==> config.mk <==
export PLATFORM = asap7
export DESIGN_NAME = rcvr_burst_seq
export DESIGN_NICKNAME = d
export VERILOG_FILES = /design/src/rtl/rcvr_pkg.sv /design/src/rtl/rcvr_burst_seq_sat_counter.sv /design/src/rtl/rcvr_burst_seq.sv
export SDC_FILE = /design/constraint.sdc
export NUM_CORES = 1
export LEC_CHECK = 0
export ABC_AREA = 1
export BUFFER_PORTS_ARGS = -buffer_cell BUFx3_ASAP7_75t_R
export CORE_AREA = 1.2 1.2 15.5 15.7
export CORNER = WC
export CTS_CLUSTER_SIZE = 24
export DETAILED_ROUTE_END_ITERATION = 7
export DIE_AREA = 0 0 16.7 16.9
export PLACE_DENSITY = 0.72
export SYNTH_ARGS = -nofsm -noshare
export SYNTH_HDL_FRONTEND = slang
export SYNTH_HIERARCHICAL = 1
export SYNTH_MINIMUM_KEEP_SIZE = 0
export SYNTH_SLANG_ARGS = --single-unit
==> constraint.sdc <==
# times in ps, capacitances in fF
create_clock -name ctl_Clk -period 720 [get_ports ctl_Clk]
set_clock_uncertainty 20 [all_clocks]
set_input_delay 180 -clock ctl_Clk [delete_from_list [all_inputs] [get_ports ctl_Clk]]
set_output_delay 180 -clock ctl_Clk [all_outputs]
set_load 10 [all_outputs]
==> src/rtl/rcvr_pkg.sv <==
// Shared constants and types for the receiver WSI burst sequencer.
package rcvr_pkg;

  localparam int unsigned DATA_W_DEF = 32;
  localparam int unsigned LEN_W_DEF  = 12;
  localparam int unsigned CNT_W_DEF  = 16;

  // WSI MCmd encodings used by this master
  localparam logic [2:0] WSI_IDLE  = 3'b000;
  localparam logic [2:0] WSI_WRITE = 3'b001;

  typedef enum logic [1:0] {
    IDLE  = 2'd0,
    WAIT  = 2'd1,
    BURST = 2'd2
  } state_e;

endpackage

==> src/rtl/rcvr_burst_seq_sat_counter.sv <==
// Width-parameterised saturating counter with synchronous clear.
module sat_counter #(
  parameter int unsigned W = 16
) (
  input  logic         clk_i,
  input  logic         rst_i,
  input  logic         clr_i,
  input  logic         inc_i,
  output logic [W-1:0] cnt_o
);

  logic [W-1:0] cnt_q;

  // Clear wins over increment; increment stops at all-ones
  always_ff @(posedge clk_i) begin
    if (rst_i || clr_i) begin
      cnt_q <= '0;
    end else if (inc_i && (cnt_q != '1)) begin
      cnt_q <= cnt_q + W'(1);
    end
  end

  assign cnt_o = cnt_q;

endmodule

==> src/rtl/rcvr_burst_seq.sv <==
// Burst sequencer: cuts the datapath sample stream into precise WSI write
// bursts and runs the start/stop/count sequence of a receiver run.
module rcvr_burst_seq
  import rcvr_pkg::*;
#(
  parameter int unsigned DATA_W = DATA_W_DEF,
  parameter int unsigned LEN_W  = LEN_W_DEF,
  parameter int unsigned CNT_W  = CNT_W_DEF
) (
  input  logic              ctl_Clk,
  input  logic              ctl_Reset,
  input  logic              cfg_start,
  input  logic              cfg_stop,
  input  logic [LEN_W-1:0]  cfg_burst_len,
  input  logic [CNT_W-1:0]  cfg_burst_count,
  input  logic              in_valid,
  input  logic [DATA_W-1:0] in_data,
  output logic              in_ready,
  output logic [2:0]        chan_MCmd,
  output logic              chan_MReqLast,
  output logic              chan_MBurstPrecise,
  output logic [LEN_W-1:0]  chan_MBurstLength,
  output logic [DATA_W-1:0] chan_MData,
  output logic              chan_MReqInfo,
  input  logic              chan_SThreadBusy,
  output logic              sts_running,
  output logic              sts_done,
  output logic [CNT_W-1:0]  sts_bursts,
  output logic [CNT_W-1:0]  sts_gaps
);

  state_e             state_q, state_d;
  logic [LEN_W-1:0]   len_q, len_d;
  logic [LEN_W-1:0]   beat_q, beat_d;
  logic               stop_q, stop_d;
  logic [CNT_W-1:0]   bursts_q, bursts_d;
  logic               done_q, done_d;
  logic               running_q;

  logic [2:0]         mcmd_q;
  logic               last_q, precise_q, info_q;
  logic [LEN_W-1:0]   blen_q;
  logic [DATA_W-1:0]  data_q;

  logic               xfer;
  logic [LEN_W-1:0]   len_eff;
  logic               beat_valid, beat_last, end_run;
  logic [LEN_W-1:0]   beat_len;
  logic               gaps_clr, gaps_inc;

  // Handshake is purely a function of state and slave backpressure
  always_comb begin
    in_ready = ((state_q == WAIT) || (state_q == BURST)) && !chan_SThreadBusy
               && !((state_q == WAIT) && stop_q);
  end

  // Next-state, beat issue and end-of-burst decisions
  always_comb begin
    state_d    = state_q;
    len_d      = len_q;
    beat_d     = beat_q;
    stop_d     = stop_q;
    bursts_d   = bursts_q;
    done_d     = 1'b0;
    beat_valid = 1'b0;
    beat_last  = 1'b0;
    beat_len   = '0;
    end_run    = 1'b0;
    gaps_clr   = 1'b0;
    gaps_inc   = 1'b0;
    xfer       = in_valid && in_ready;
    len_eff    = (cfg_burst_len == '0) ? LEN_W'(1) : cfg_burst_len;

    case (state_q)
      IDLE: begin
        if (cfg_start && !cfg_stop) begin
          state_d  = WAIT;
          bursts_d = '0;
          stop_d   = 1'b0;
          gaps_clr = 1'b1;
        end
      end
      WAIT: begin
        if (cfg_stop) begin
          state_d = IDLE;
          stop_d  = 1'b0;
          done_d  = 1'b1;
        end else if (xfer) begin
          len_d      = len_eff;
          beat_valid = 1'b1;
          beat_len   = len_eff;
          if (len_eff == LEN_W'(1)) begin
            beat_last = 1'b1;
          end else begin
            beat_d  = LEN_W'(1);
            state_d = BURST;
          end
        end
      end
      BURST: begin
        if (cfg_stop) stop_d = 1'b1;
        gaps_inc = !in_valid && !chan_SThreadBusy;
        if (xfer) begin
          beat_valid = 1'b1;
          beat_len   = len_q;
          if (beat_q == len_q - LEN_W'(1)) begin
            beat_last = 1'b1;
          end else begin
            beat_d = beat_q + LEN_W'(1);
          end
        end
      end
      default: state_d = IDLE;
    endcase

    // A stop seen during the last beat itself also ends the run here
    if (beat_last) begin
      bursts_d = bursts_q + CNT_W'(1);
      if (stop_q || cfg_stop ||
          ((cfg_burst_count != '0) && (bursts_d == cfg_burst_count))) begin
        end_run = 1'b1;
        state_d = IDLE;
        stop_d  = 1'b0;
        done_d  = 1'b1;
      end else begin
        state_d = WAIT;
      end
    end
  end

  // Control state registers
  always_ff @(posedge ctl_Clk) begin
    if (ctl_Reset) begin
      state_q   <= IDLE;
      len_q     <= '0;
      beat_q    <= '0;
      stop_q    <= 1'b0;
      bursts_q  <= '0;
      done_q    <= 1'b0;
      running_q <= 1'b0;
    end else begin
      state_q   <= state_d;
      len_q     <= len_d;
      beat_q    <= beat_d;
      stop_q    <= stop_d;
      bursts_q  <= bursts_d;
      done_q    <= done_d;
      running_q <= (state_d != IDLE);
    end
  end

  // WSI output register: one beat per transfer, all-zero otherwise
  always_ff @(posedge ctl_Clk) begin
    if (ctl_Reset || !beat_valid) begin
      mcmd_q    <= WSI_IDLE;
      last_q    <= 1'b0;
      precise_q <= 1'b0;
      blen_q    <= '0;
      data_q    <= '0;
      info_q    <= 1'b0;
    end else begin
      mcmd_q    <= WSI_WRITE;
      last_q    <= beat_last;
      precise_q <= 1'b1;
      blen_q    <= beat_len;
      data_q    <= in_data;
      info_q    <= end_run;
    end
  end

  sat_counter #(.W(CNT_W)) u_gaps (
    .clk_i (ctl_Clk),
    .rst_i (ctl_Reset),
    .clr_i (gaps_clr),
    .inc_i (gaps_inc),
    .cnt_o (sts_gaps)
  );

  assign chan_MCmd          = mcmd_q;
  assign chan_MReqLast      = last_q;
  assign chan_MBurstPrecise = precise_q;
  assign chan_MBurstLength  = blen_q;
  assign chan_MData         = data_q;
  assign chan_MReqInfo      = info_q;
  assign sts_running        = running_q;
  assign sts_done           = done_q;
  assign sts_bursts         = bursts_q;

endmodule

## Word level (Yosys, flattened, before mapping)

Index checks and enable logic that the tools add are counted.

- Bitwise operators: 2
- Multiplexer cells: 46
- Reductions and logical operators: 29
- Add/sub/neg operators: 4
- Equality and inequality tests: 11

Operators by type and width:

| kind | number |
|---|---|
| $mux 12 | 9 |
| $mux 16 | 3 |
| $pmux 12 s2 | 2 |
| $add 16x1->16 const B | 2 |
| $mux 1 | 23 |
| $eq 16x16->1 | 1 |
| $ne 16x16->1 const B | 1 |
| $reduce_bool 16->1 | 1 |
| $add 12x1->12 const B | 1 |
| $eq 12x1->1 const B | 1 |
| $eq 12x12->1 | 1 |
| $logic_not 12->1 | 1 |
| $sub 12x1->12 const B | 1 |
| $mux 2 | 5 |
| $ne 2x2->1 const B | 5 |
| $logic_and 1x1->1 | 8 |
| $reduce_bool 2->1 | 4 |
| $pmux 2 s3 | 1 |
| $reduce_and 6->1 | 1 |
| $logic_not 1->1 | 5 |
| $logic_or 1x1->1 | 5 |
| $pmux 1 s2 | 2 |
| $pmux 1 s3 | 1 |
| $reduce_and 3->1 | 1 |
| other kinds (6) | 7 |

- Flip-flop bits (word level): 111
- Word-level logic and storage cells: 106

## Depth between registers and ports, before layout

Gate-level depths: netlist of the first run.

- Depth in word-level cells: 11
- Depth in mapped cells: 16
- Depth with buffers taken out: 14

## Modules after synthesis

The synthesis of the first run kept the hierarchy.

Modules (own cells, without submodules):

| module | area an instance (sq um) | cells an instance | times used |
|---|---|---|---|
| rcvr_burst_seq | 84.608 | 715 | 1 |
| sat_counter | 15.484 | 133 | 1 |

## Worst setup path after synthesis of the first run

OpenSTA, ideal clock, no wires.

- Path kind: input to register
- Start: input chan_SThreadBusy
- End: register beat_q[0]
- Setup slack: 113.7 ps
- Data arrival time: 556.4 ps
- Library setup time: 29.9 ps
- Stages on the path: 10
- Path buffers: 1
- Path through: AO21x1 -> NOR2x2 -> NAND2x2 -> NOR2x1 -> INVx1 -> OA21x2 -> AOI21x1 -> BUFx4f -> OAI21x1 -> AOI21x1

- Word-level cells in the longest chain between the ends: 6

RTL lines:

| item | RTL line | RTL |
|---|---|---|
| start, declared | rcvr_burst_seq.sv:25 | `input logic chan_SThreadBusy,` |
| $logic_not 1->1 (*) | rcvr_burst_seq.sv:53 | `in_ready = ((state_q == WAIT) \|\| (state_q == BURST)) && !chan_SThreadBusy` |
| $logic_and 1x1->1 (*) | rcvr_burst_seq.sv:53 |  |
| $logic_and 1x1->1 (*) | rcvr_burst_seq.sv:54 | `&& !((state_q == WAIT) && stop_q);` |
| named net in_ready | rcvr_burst_seq.sv:18 | `output logic in_ready,` |
| $logic_and 1x1->1 (*) | rcvr_burst_seq.sv:71 | `xfer = in_valid && in_ready;` |
| $ne 2x2->1 (no line) | n/a |  |
| $reduce_and 6->1 (no line) (*) | n/a |  |
| end signal, assigned | rcvr_burst_seq.sv:144 | `beat_q <= beat_d;` |
| end, declared | rcvr_burst_seq.sv:34 | `logic [LEN_W-1:0] beat_q, beat_d;` |

Mark *: on every way through the listed nets, which the timed path passes. The rest lies on a longest branch.
A chain may end at the register's enable or synchronous reset.

## Worst setup path in the final report of the first run

- Start: register len_q[1]
- End: register bursts_q[15] (netlist: sts_bursts[15])

- Word-level cells in the longest chain between the ends: 7

RTL lines:

| item | RTL line | RTL |
|---|---|---|
| start, declared | rcvr_burst_seq.sv:33 | `logic [LEN_W-1:0] len_q, len_d;` |
| start signal, assigned | rcvr_burst_seq.sv:143 | `len_q <= len_d;` |
| $sub 12x1->12 (*) | rcvr_burst_seq.sv:106 | `if (beat_q == len_q - LEN_W'(1)) begin` |
| $eq 12x12->1 (*) | rcvr_burst_seq.sv:106 |  |
| $mux 1 (*) | rcvr_burst_seq.sv:106 |  |
| $mux 1 (*) | rcvr_burst_seq.sv:103 | `if (xfer) begin` |
| $pmux 1 s2 (*) | rcvr_burst_seq.sv:74 | `case (state_q)` |
| $reduce_bool 2->1 (no line) | n/a |  |
| $reduce_and 2->1 (no line) | n/a |  |
| end signal, assigned | rcvr_burst_seq.sv:146 | `bursts_q <= bursts_d;` |
| end, declared | rcvr_burst_seq.sv:36 | `logic [CNT_W-1:0] bursts_q, bursts_d;` |

Mark *: on every way between the ends. The rest lies on a longest branch, timed or not.

==> flow_summary_export.csv, run 1 <==
group,metric,value,unit
timing,slew_violations,0,
logic_synthesis,yosysUniqueCellTypes,32,
clock_network,clock_latency,104,ps
clock_network,cts_buffer_depth,2,
placement,place_ws,82.7,ps
grt,grt_use_m4,2.17,%
grt,busiest_layer,"M2",
power,p_leak,1.59,uW
critical_path,endpoint_kind,"flip-flop",
grt,grt_pass1_vias,6424,
floorplanning,dieArea,282,um^2
placement,place.gp.congestion,0.574,
clock_network,postCtsHoldBufs,0,
hold_path,hp-class,"reg2reg",
logic_synthesis,synthCells,848,
timing,timing.final.crit_share,90.2,%
grt,m2_usage,19.7,%
power,finalPower,245,uW
detailed_routing,viasPerCell,6.14,
detailed_routing,vias,6779,
logic_synthesis,syn_area,100,um^2
critical_path,cp_max_fo,8,
run,maxCapViolCount,0,
grt,gr-total-overflow,0,
logic_synthesis,ys_seq_elements,108,
critical_path,worstPathRequired,780,ps
floorplanning,start_util,49.1,%
grt,grt_max_degree,34,
power,peakVddDrop,0.920,mV
critical_path,crit_chain,"NAND2x2 > NOR2x2 > NAND3x2 > XOR2x1 > XOR2x2 > INVx1 > NOR2x1 > NAND2x1 > OAI21x1 > BUFx3 > NAND2x1 > AOI21x1",
grt,grt_use_m3,15.6,%
critical_path,crit_path_max_incr_delay,130,ps
floorplanning,die_h,16.9,um
cells_and_area,multi_input_area,59.1,um^2
cells_and_area,layout_commonest_cell,"INVx1",
logic_synthesis,seq_area_frac_synth,31.5,%
cells_and_area,finalInstanceArea,118,um^2
detailed_routing,post-route-drc-count,0,
clock_network,cts-resized-gates,0,
detailed_routing,detail_route.wl_per_cell,1.71,um
logic_synthesis,synth.avg_cell_area,0.118,um^2
clock_network,clockRootBuffer,"BUFx4",
detailed_routing,first_pass_iters,4,
timing,min_period,650,ps
logic_synthesis,ys_warn_count,33,
floorplanning,core,204,um^2
placement,dp.final_hpwl,1540,um
timing,max_slew_margin,22.5,%
floorplanning,io_pins,151,
critical_path,worstSetupStartpointType,"flip-flop",
power,powerDensity,2080,nW/um^2
timing,setup_viol,0,
logic_synthesis,async_flop_share,0,%
timing,worst_slew_pin_slew,248,ps
timing,setup_ws,70.5,ps
clock_network,cts_tree,"built",
cells_and_area,final_util,57.7,%
clock_network,cts.clk_slew.worst_paths,56,ps
critical_path,crit_type,"reg2reg",
cells_and_area,layout_common_cells,"INVx1, BUFx3, NAND2x1, DFFHQNx1, NOR2x1",
clock_network,post-cts-setup-buffers,0,
detailed_routing,m2Wirelength,794,um
clock_network,cts_buffers,9,
placement,place_area,115,um^2
cells_and_area,drive_above_1_share,30.7,%
detailed_routing,m4WireLength,155,um
detailed_routing,wl_m3,843,um
critical_path,crit_slowest_cell,"DFFHQNx1",
cells_and_area,antenna_cells,0,
timing,fin_tns_setup,0,ps
cells_and_area,fin_nets,1059,
timing,fmax,1.54,GHz
detailed_routing,postRouteAntennaNets,0,
grt,grt_first_pass_wirelength,3060,um
cells_and_area,regArea,31.5,um^2
cells_and_area,syn_to_final_growth,17.6,%
critical_path,worstPathArrival,709,ps
logic_synthesis,ys.flop_type,"DFFHQNx1",
timing,rsz0062_at_grt,"false",
clock_network,clock_sinks,108,
grt,gr-usage-all-layers,8.31,%
timing,hold_violations,0,
floorplanning,fp-row-count,53,
status,status,"complete, no violations",
critical_path,cpMostUsedCell,"NAND2x1",
detailed_routing,drt_iter0_drc,104,
detailed_routing,drt-total-wl,1890,um
clock_network,ctsHtreeMaxLevel,3,
floorplanning,die_w,16.7,um
cells_and_area,final.fill_count,1131,
placement,port_buffers,148,
[cells by family (layout without fill, tap and decap cells)]
kind of cell / count (synthesis) / count (layout) / share of synthesized area (%)
AO/OA/AOI/OAI: 144 / 144 / 16.2
XOR/XNOR: 22 / 22 / 3.55
buffers and inverters: 186 / 335 / 9.48
flip-flops: 108 / 108 / 31.5
other: 1 / 2 / 0.0437
AND/OR/NAND/NOR: 387 / 387 / 39.2
[report_power, final]
group	switching (uW)	total, uW	internal [uW]	leakage, uW
combinational	11.2	21.7	9.31	1.28
clock	57.9	84.1	26.2	0.0336
sequential	0.170	140	139	0.271
total	69.2	245	175	1.59
[worst max-delay path: cells and delay by family, from the launching register on]
kind / cells / cell delay, ps
AOI/OAI and AO/OA: 2 / 88
DFF: 1 / 130
and+or+nand+nor: 6 / 186
buffers and inverters: 2 / 87
xor gates and xnor gates: 2 / 106
[synth_stat cells (6+ instances only)]
library cell | instances | area (um^2)
NOR2x2 | 15 | 2.19
INVx1 | 153 | 6.69
AND2x2 | 57 | 4.99
DFFHQNx1 | 108 | 31.5
AOI21x1 | 83 | 9.68
BUFx2 | 17 | 1.24
NOR3x1 | 11 | 1.76
AO21x1 | 14 | 1.22
NAND2x2 | 10 | 1.46
NAND2x1 | 137 | 12.0
NOR2x1 | 95 | 8.31
OAI21x1 | 31 | 3.62
NAND3x1 | 36 | 5.77
XOR2x2 | 17 | 2.73
AND3x1 | 14 | 1.22
INVx2 | 7 | 0.408
OA21x2 | 14 | 1.43
BUFx6f | 6 | 0.875
[sequential cells by signal, indices dropped and copies added, names as in the netlist, 2 cells and up]
register and count:
beat_q 12, chan_MBurstLength 12, chan_MData 32, len_q 12, state_q 2, sts_bursts 16
u_gaps/cnt_o 16
[stage by stage]
| stage | hold WS [ps] | cells |
|---|---|---|
| 5_1_grt | 63.4 | 1104 |
| 3_3_place_gp | 71.7 | 1088 |
| 6_report | 70.9 | 1104 |
| 2_1_floorplan | 68.0 | 849 |
| 3_5_place_dp | 71.7 | 1088 |
| 4_1_cts | 69.9 | 1104 |
[layer usage]
metal	vias to the layer above	part of all wire, %
M4	83	8.2
M5	0	5.0
M3	326	45
M6	0	0
M1	2863	-
M7	-	0
M2	3507	42
[worst paths after layout]
check	start	end	slack, ps	depth (start not counted)
setup reg to reg	len_q[1]$_SDFFE_PP0P_	sts_bursts[15]$_SDFFE_PP0P_	70	12
hold reg to reg	u_gaps/cnt_o[4]$_SDFFE_PP0P_	u_gaps/cnt_o[4]$_SDFFE_PP0P_	71	1
hold / removal	u_gaps/cnt_o[4]$_SDFFE_PP0P_	u_gaps/cnt_o[4]$_SDFFE_PP0P_	71	1
setup / recovery	len_q[1]$_SDFFE_PP0P_	sts_bursts[15]$_SDFFE_PP0P_	70	12
[final cells by class]
type	instances	share of cell area, %
multi-input cells	553	50.2
tie cells	2	0.0743
clock buffers	9	0.780
clock inverters	7	1.80
repair buffers	158	11.7
flip-flops and latches	108	26.8
well taps	106	2.63
inverters	161	6.10
Note: power is estimated with default switching activity, not from simulation.
==> run 2, diff against run 1 <==
--- a/config.mk
+++ b/config.mk
@@ -5,14 +5,13 @@
 export SDC_FILE = /design/constraint.sdc
 export NUM_CORES = 1
 export LEC_CHECK = 0
-export ABC_AREA = 1
 export BUFFER_PORTS_ARGS = -buffer_cell BUFx3_ASAP7_75t_R
-export CORE_AREA = 1.2 1.2 15.5 15.7
+export CORE_AREA = 1.2 1.2 14.9 15.1
 export CORNER = WC
 export CTS_CLUSTER_SIZE = 24
 export DETAILED_ROUTE_END_ITERATION = 7
-export DIE_AREA = 0 0 16.7 16.9
-export PLACE_DENSITY = 0.72
+export DIE_AREA = 0 0 16.1 16.3
+export PLACE_DENSITY = 0.78
 export SYNTH_ARGS = -nofsm -noshare
 export SYNTH_HDL_FRONTEND = slang
 export SYNTH_HIERARCHICAL = 1
==> flow_summary_export.csv, run 2 <==
group,metric,value,unit
critical_path,crit_family,"simple AND/OR/NAND/NOR gates",
clock_network,cts_buffers,9,
cells_and_area,antenna_cells,0,
detailed_routing,drt-total-wl,1880,um
grt,grt_first_pass_wirelength,3020,um
logic_synthesis,synth.avg_cell_area,0.122,um^2
cells_and_area,syn_to_final_growth,15.5,%
critical_path,crit_type,"reg2reg",
clock_network,postCtsHoldBufs,0,
critical_path,cpMostUsedCell,"OR5x1",
floorplanning,die_w,16.1,um
cells_and_area,multi_input_area,49.5,um^2
placement,port_buffers,148,
detailed_routing,postRouteAntennaNets,0,
cells_and_area,drive_above_1_share,40.4,%
cells_and_area,instances_no_fill,964,
clock_network,cts.clk_slew.worst_paths,52,ps
timing,setup_viol,0,
logic_synthesis,synth_top_area_cell,"DFFHQNx1",
detailed_routing,drt_iter0_drc,157,
floorplanning,fp-row-count,50,
clock_network,post-cts-setup-buffers,0,
timing,fmax,1.57,GHz
clock_network,clock_latency,101,ps
logic_synthesis,netlist.area_leader.share,34.5,%
logic_synthesis,seq_area_frac_synth,34.5,%
critical_path,crit_path_max_incr_delay,134,ps
placement,place_area,103,um^2
cells_and_area,layout_common_cells,"BUFx3, INVx1, DFFHQNx1, AND2x2, OA21x2",
timing,fin_tns_setup,0,ps
status,status,"complete, no violations",
critical_path,worstPathArrival,693,ps
cells_and_area,finalInstanceArea,105,um^2
clock_network,cts_buffer_depth,2,
grt,grt_max_degree,35,
critical_path,crit_slowest_cell,"OR5x1",
logic_synthesis,synth_common_cells,"INVx1, DFFHQNx1, AND2x2, BUFx2, OA21x2",
critical_path,crit_buf_inv,0,
grt,grt_use_m3,16.5,%
placement,place.gp.congestion,0.577,
timing,hold_slack,72.7,ps
grt,gr-total-overflow,0,
grt,gr-usage-all-layers,8.70,%
detailed_routing,detail_route.wl_per_cell,1.95,um
clock_network,clock_sinks,108,
floorplanning,io_pins,151,
floorplanning,start_util,49.6,%
run,maxCapViolCount,0,
logic_synthesis,async_flop_share,0,%
detailed_routing,vias,6714,
timing,min_period,637,ps
grt,m2_usage,21.0,%
clock_network,cts-resized-gates,0,
critical_path,worstPathRequired,777,ps
cells_and_area,final.fill_count,980,
cells_and_area,fin_nets,925,
critical_path,cp_max_fo,12,
timing,rsz0062_at_grt,"false",
logic_synthesis,synthCells,747,
detailed_routing,post-route-drc-count,0,
clock_network,ctsHtreeMaxLevel,3,
hold_path,hp-class,"reg2reg",
detailed_routing,first_pass_iters,3,
timing,timing.final.crit_share,88.5,%
logic_synthesis,ys_warn_count,33,
timing,max_slew_margin,21.2,%
grt,grt_use_m4,2.39,%
critical_path,worstSetupStartpointType,"flip-flop",
clock_network,cts_tree,"built",
timing,worst_slew_pin_slew,252,ps
clock_network,clockRootBuffer,"BUFx4",
grt,busiest_layer,"M2",
detailed_routing,viasPerCell,6.96,
critical_path,endpoint_kind,"flip-flop",
logic_synthesis,syn_area,91.2,um^2
floorplanning,dieArea,262,um^2
power,p_leak,1.52,uW
logic_synthesis,ys_seq_elements,108,
logic_synthesis,yosysUniqueCellTypes,41,
cells_and_area,largest_reg_flops,32,
timing,slew_violations,0,
logic_synthesis,synth_area_leaders,"DFFHQNx1, INVx1, AND2x2, OA21x2, AOI21x1",
grt,grt_pass1_vias,6142,
cells_and_area,layout_commonest_cell,"BUFx3",
logic_synthesis,ys.flop_type,"DFFHQNx1",
logic_synthesis,synth_most_common_cell,"INVx1",
cells_and_area,final_util,57.3,%
critical_path,crit_chain,"OR5x1 > NOR2x1 > XNOR2x2 > OA211x2 > OR5x1 > AO211x2 > AOI21x1",
power,peakVddDrop,0.863,mV
floorplanning,die_h,16.3,um
power,powerDensity,2240,nW/um^2
placement,dp.final_hpwl,1480,um
placement,dp_cells,948,
cells_and_area,regArea,31.5,um^2
floorplanning,core,184,um^2
timing,hold_violations,0,
==> run 2: cell count changes in the layout (fill, tap and decap cells not counted), sizes merged, moves of 21 or more <==
cell   previous run  this run
AOI21            83        29
INV             162       125
NAND2           147        26
NAND3            38         5
NOR2            110        35
OA21             14        40
OAI21            31        10
OR3               1        35
OR4               0        29
==> run 2: final cells by class <==
class,count,share of cell area (%)
clock inverters,7,1.33
repair buffers,158,13.0
clock buffers,9,0.873
well taps,100,2.77
multi-input cells,459,47.0
flip-flops and latches,108,29.9
tie cells,2,0.0831
inverters,121,5.04
==> run 2: cells by family (layout without fill, tap and decap cells) <==
logic type | Yosys count | count (layout) | share of synthesized area, %
and+or+nand+nor | 273 | 273 | 28.9
buffers and inverters | 179 | 295 | 11.1
AOI/OAI and AO/OA | 152 | 152 | 19.3
DFF | 108 | 108 | 34.5
xor gates and xnor gates | 34 | 34 | 6.03
other | 1 | 2 | 0.0480
==> run 2: final timing paths <==
kind / end / cells past startpoint / start / slack (ps)
worst max-delay path: sts_done$_SDFF_PP0_ / 7 / sts_bursts[3]$_SDFFE_PP0P_ / 83
worst min-delay path: u_gaps/cnt_o[15]$_SDFFE_PP0P_ / 1 / u_gaps/cnt_o[15]$_SDFFE_PP0P_ / 73
worst max register to register: sts_done$_SDFF_PP0_ / 7 / sts_bursts[3]$_SDFFE_PP0P_ / 83
worst min register to register: u_gaps/cnt_o[15]$_SDFFE_PP0P_ / 1 / u_gaps/cnt_o[15]$_SDFFE_PP0P_ / 73
==> run 2: power breakdown <==
| group | total, uW | switching, uW | internal, uW |
|---|---|---|---|
| logic | 19.6 | 8.82 | 9.58 |
| clock network | 76.5 | 52.4 | 24.0 |
| registers | 139 | 0.163 | 139 |
==> run 2: metrics by stage <==
| step | power, uW | worst slack (ps) |
|---|---|---|
| detailed placement | 165 | 94.7 |
| global placement | 165 | 97.6 |
| CTS | 236 | 86.1 |
| floorplan | 157 | 110 |
| finish | 235 | 83.1 |
| global route | 241 | 61.9 |
==> run 2: metal layers <==
| layer | wire length, um | share of wire, % |
|---|---|---|
| M2 | 786 | 42 |
| M3 | 850 | 45 |
| M4 | 163 | 8.7 |
| M5 | 76 | 4.1 |
| M6 | 0 | 0 |
| M7 | 0 | 0 |
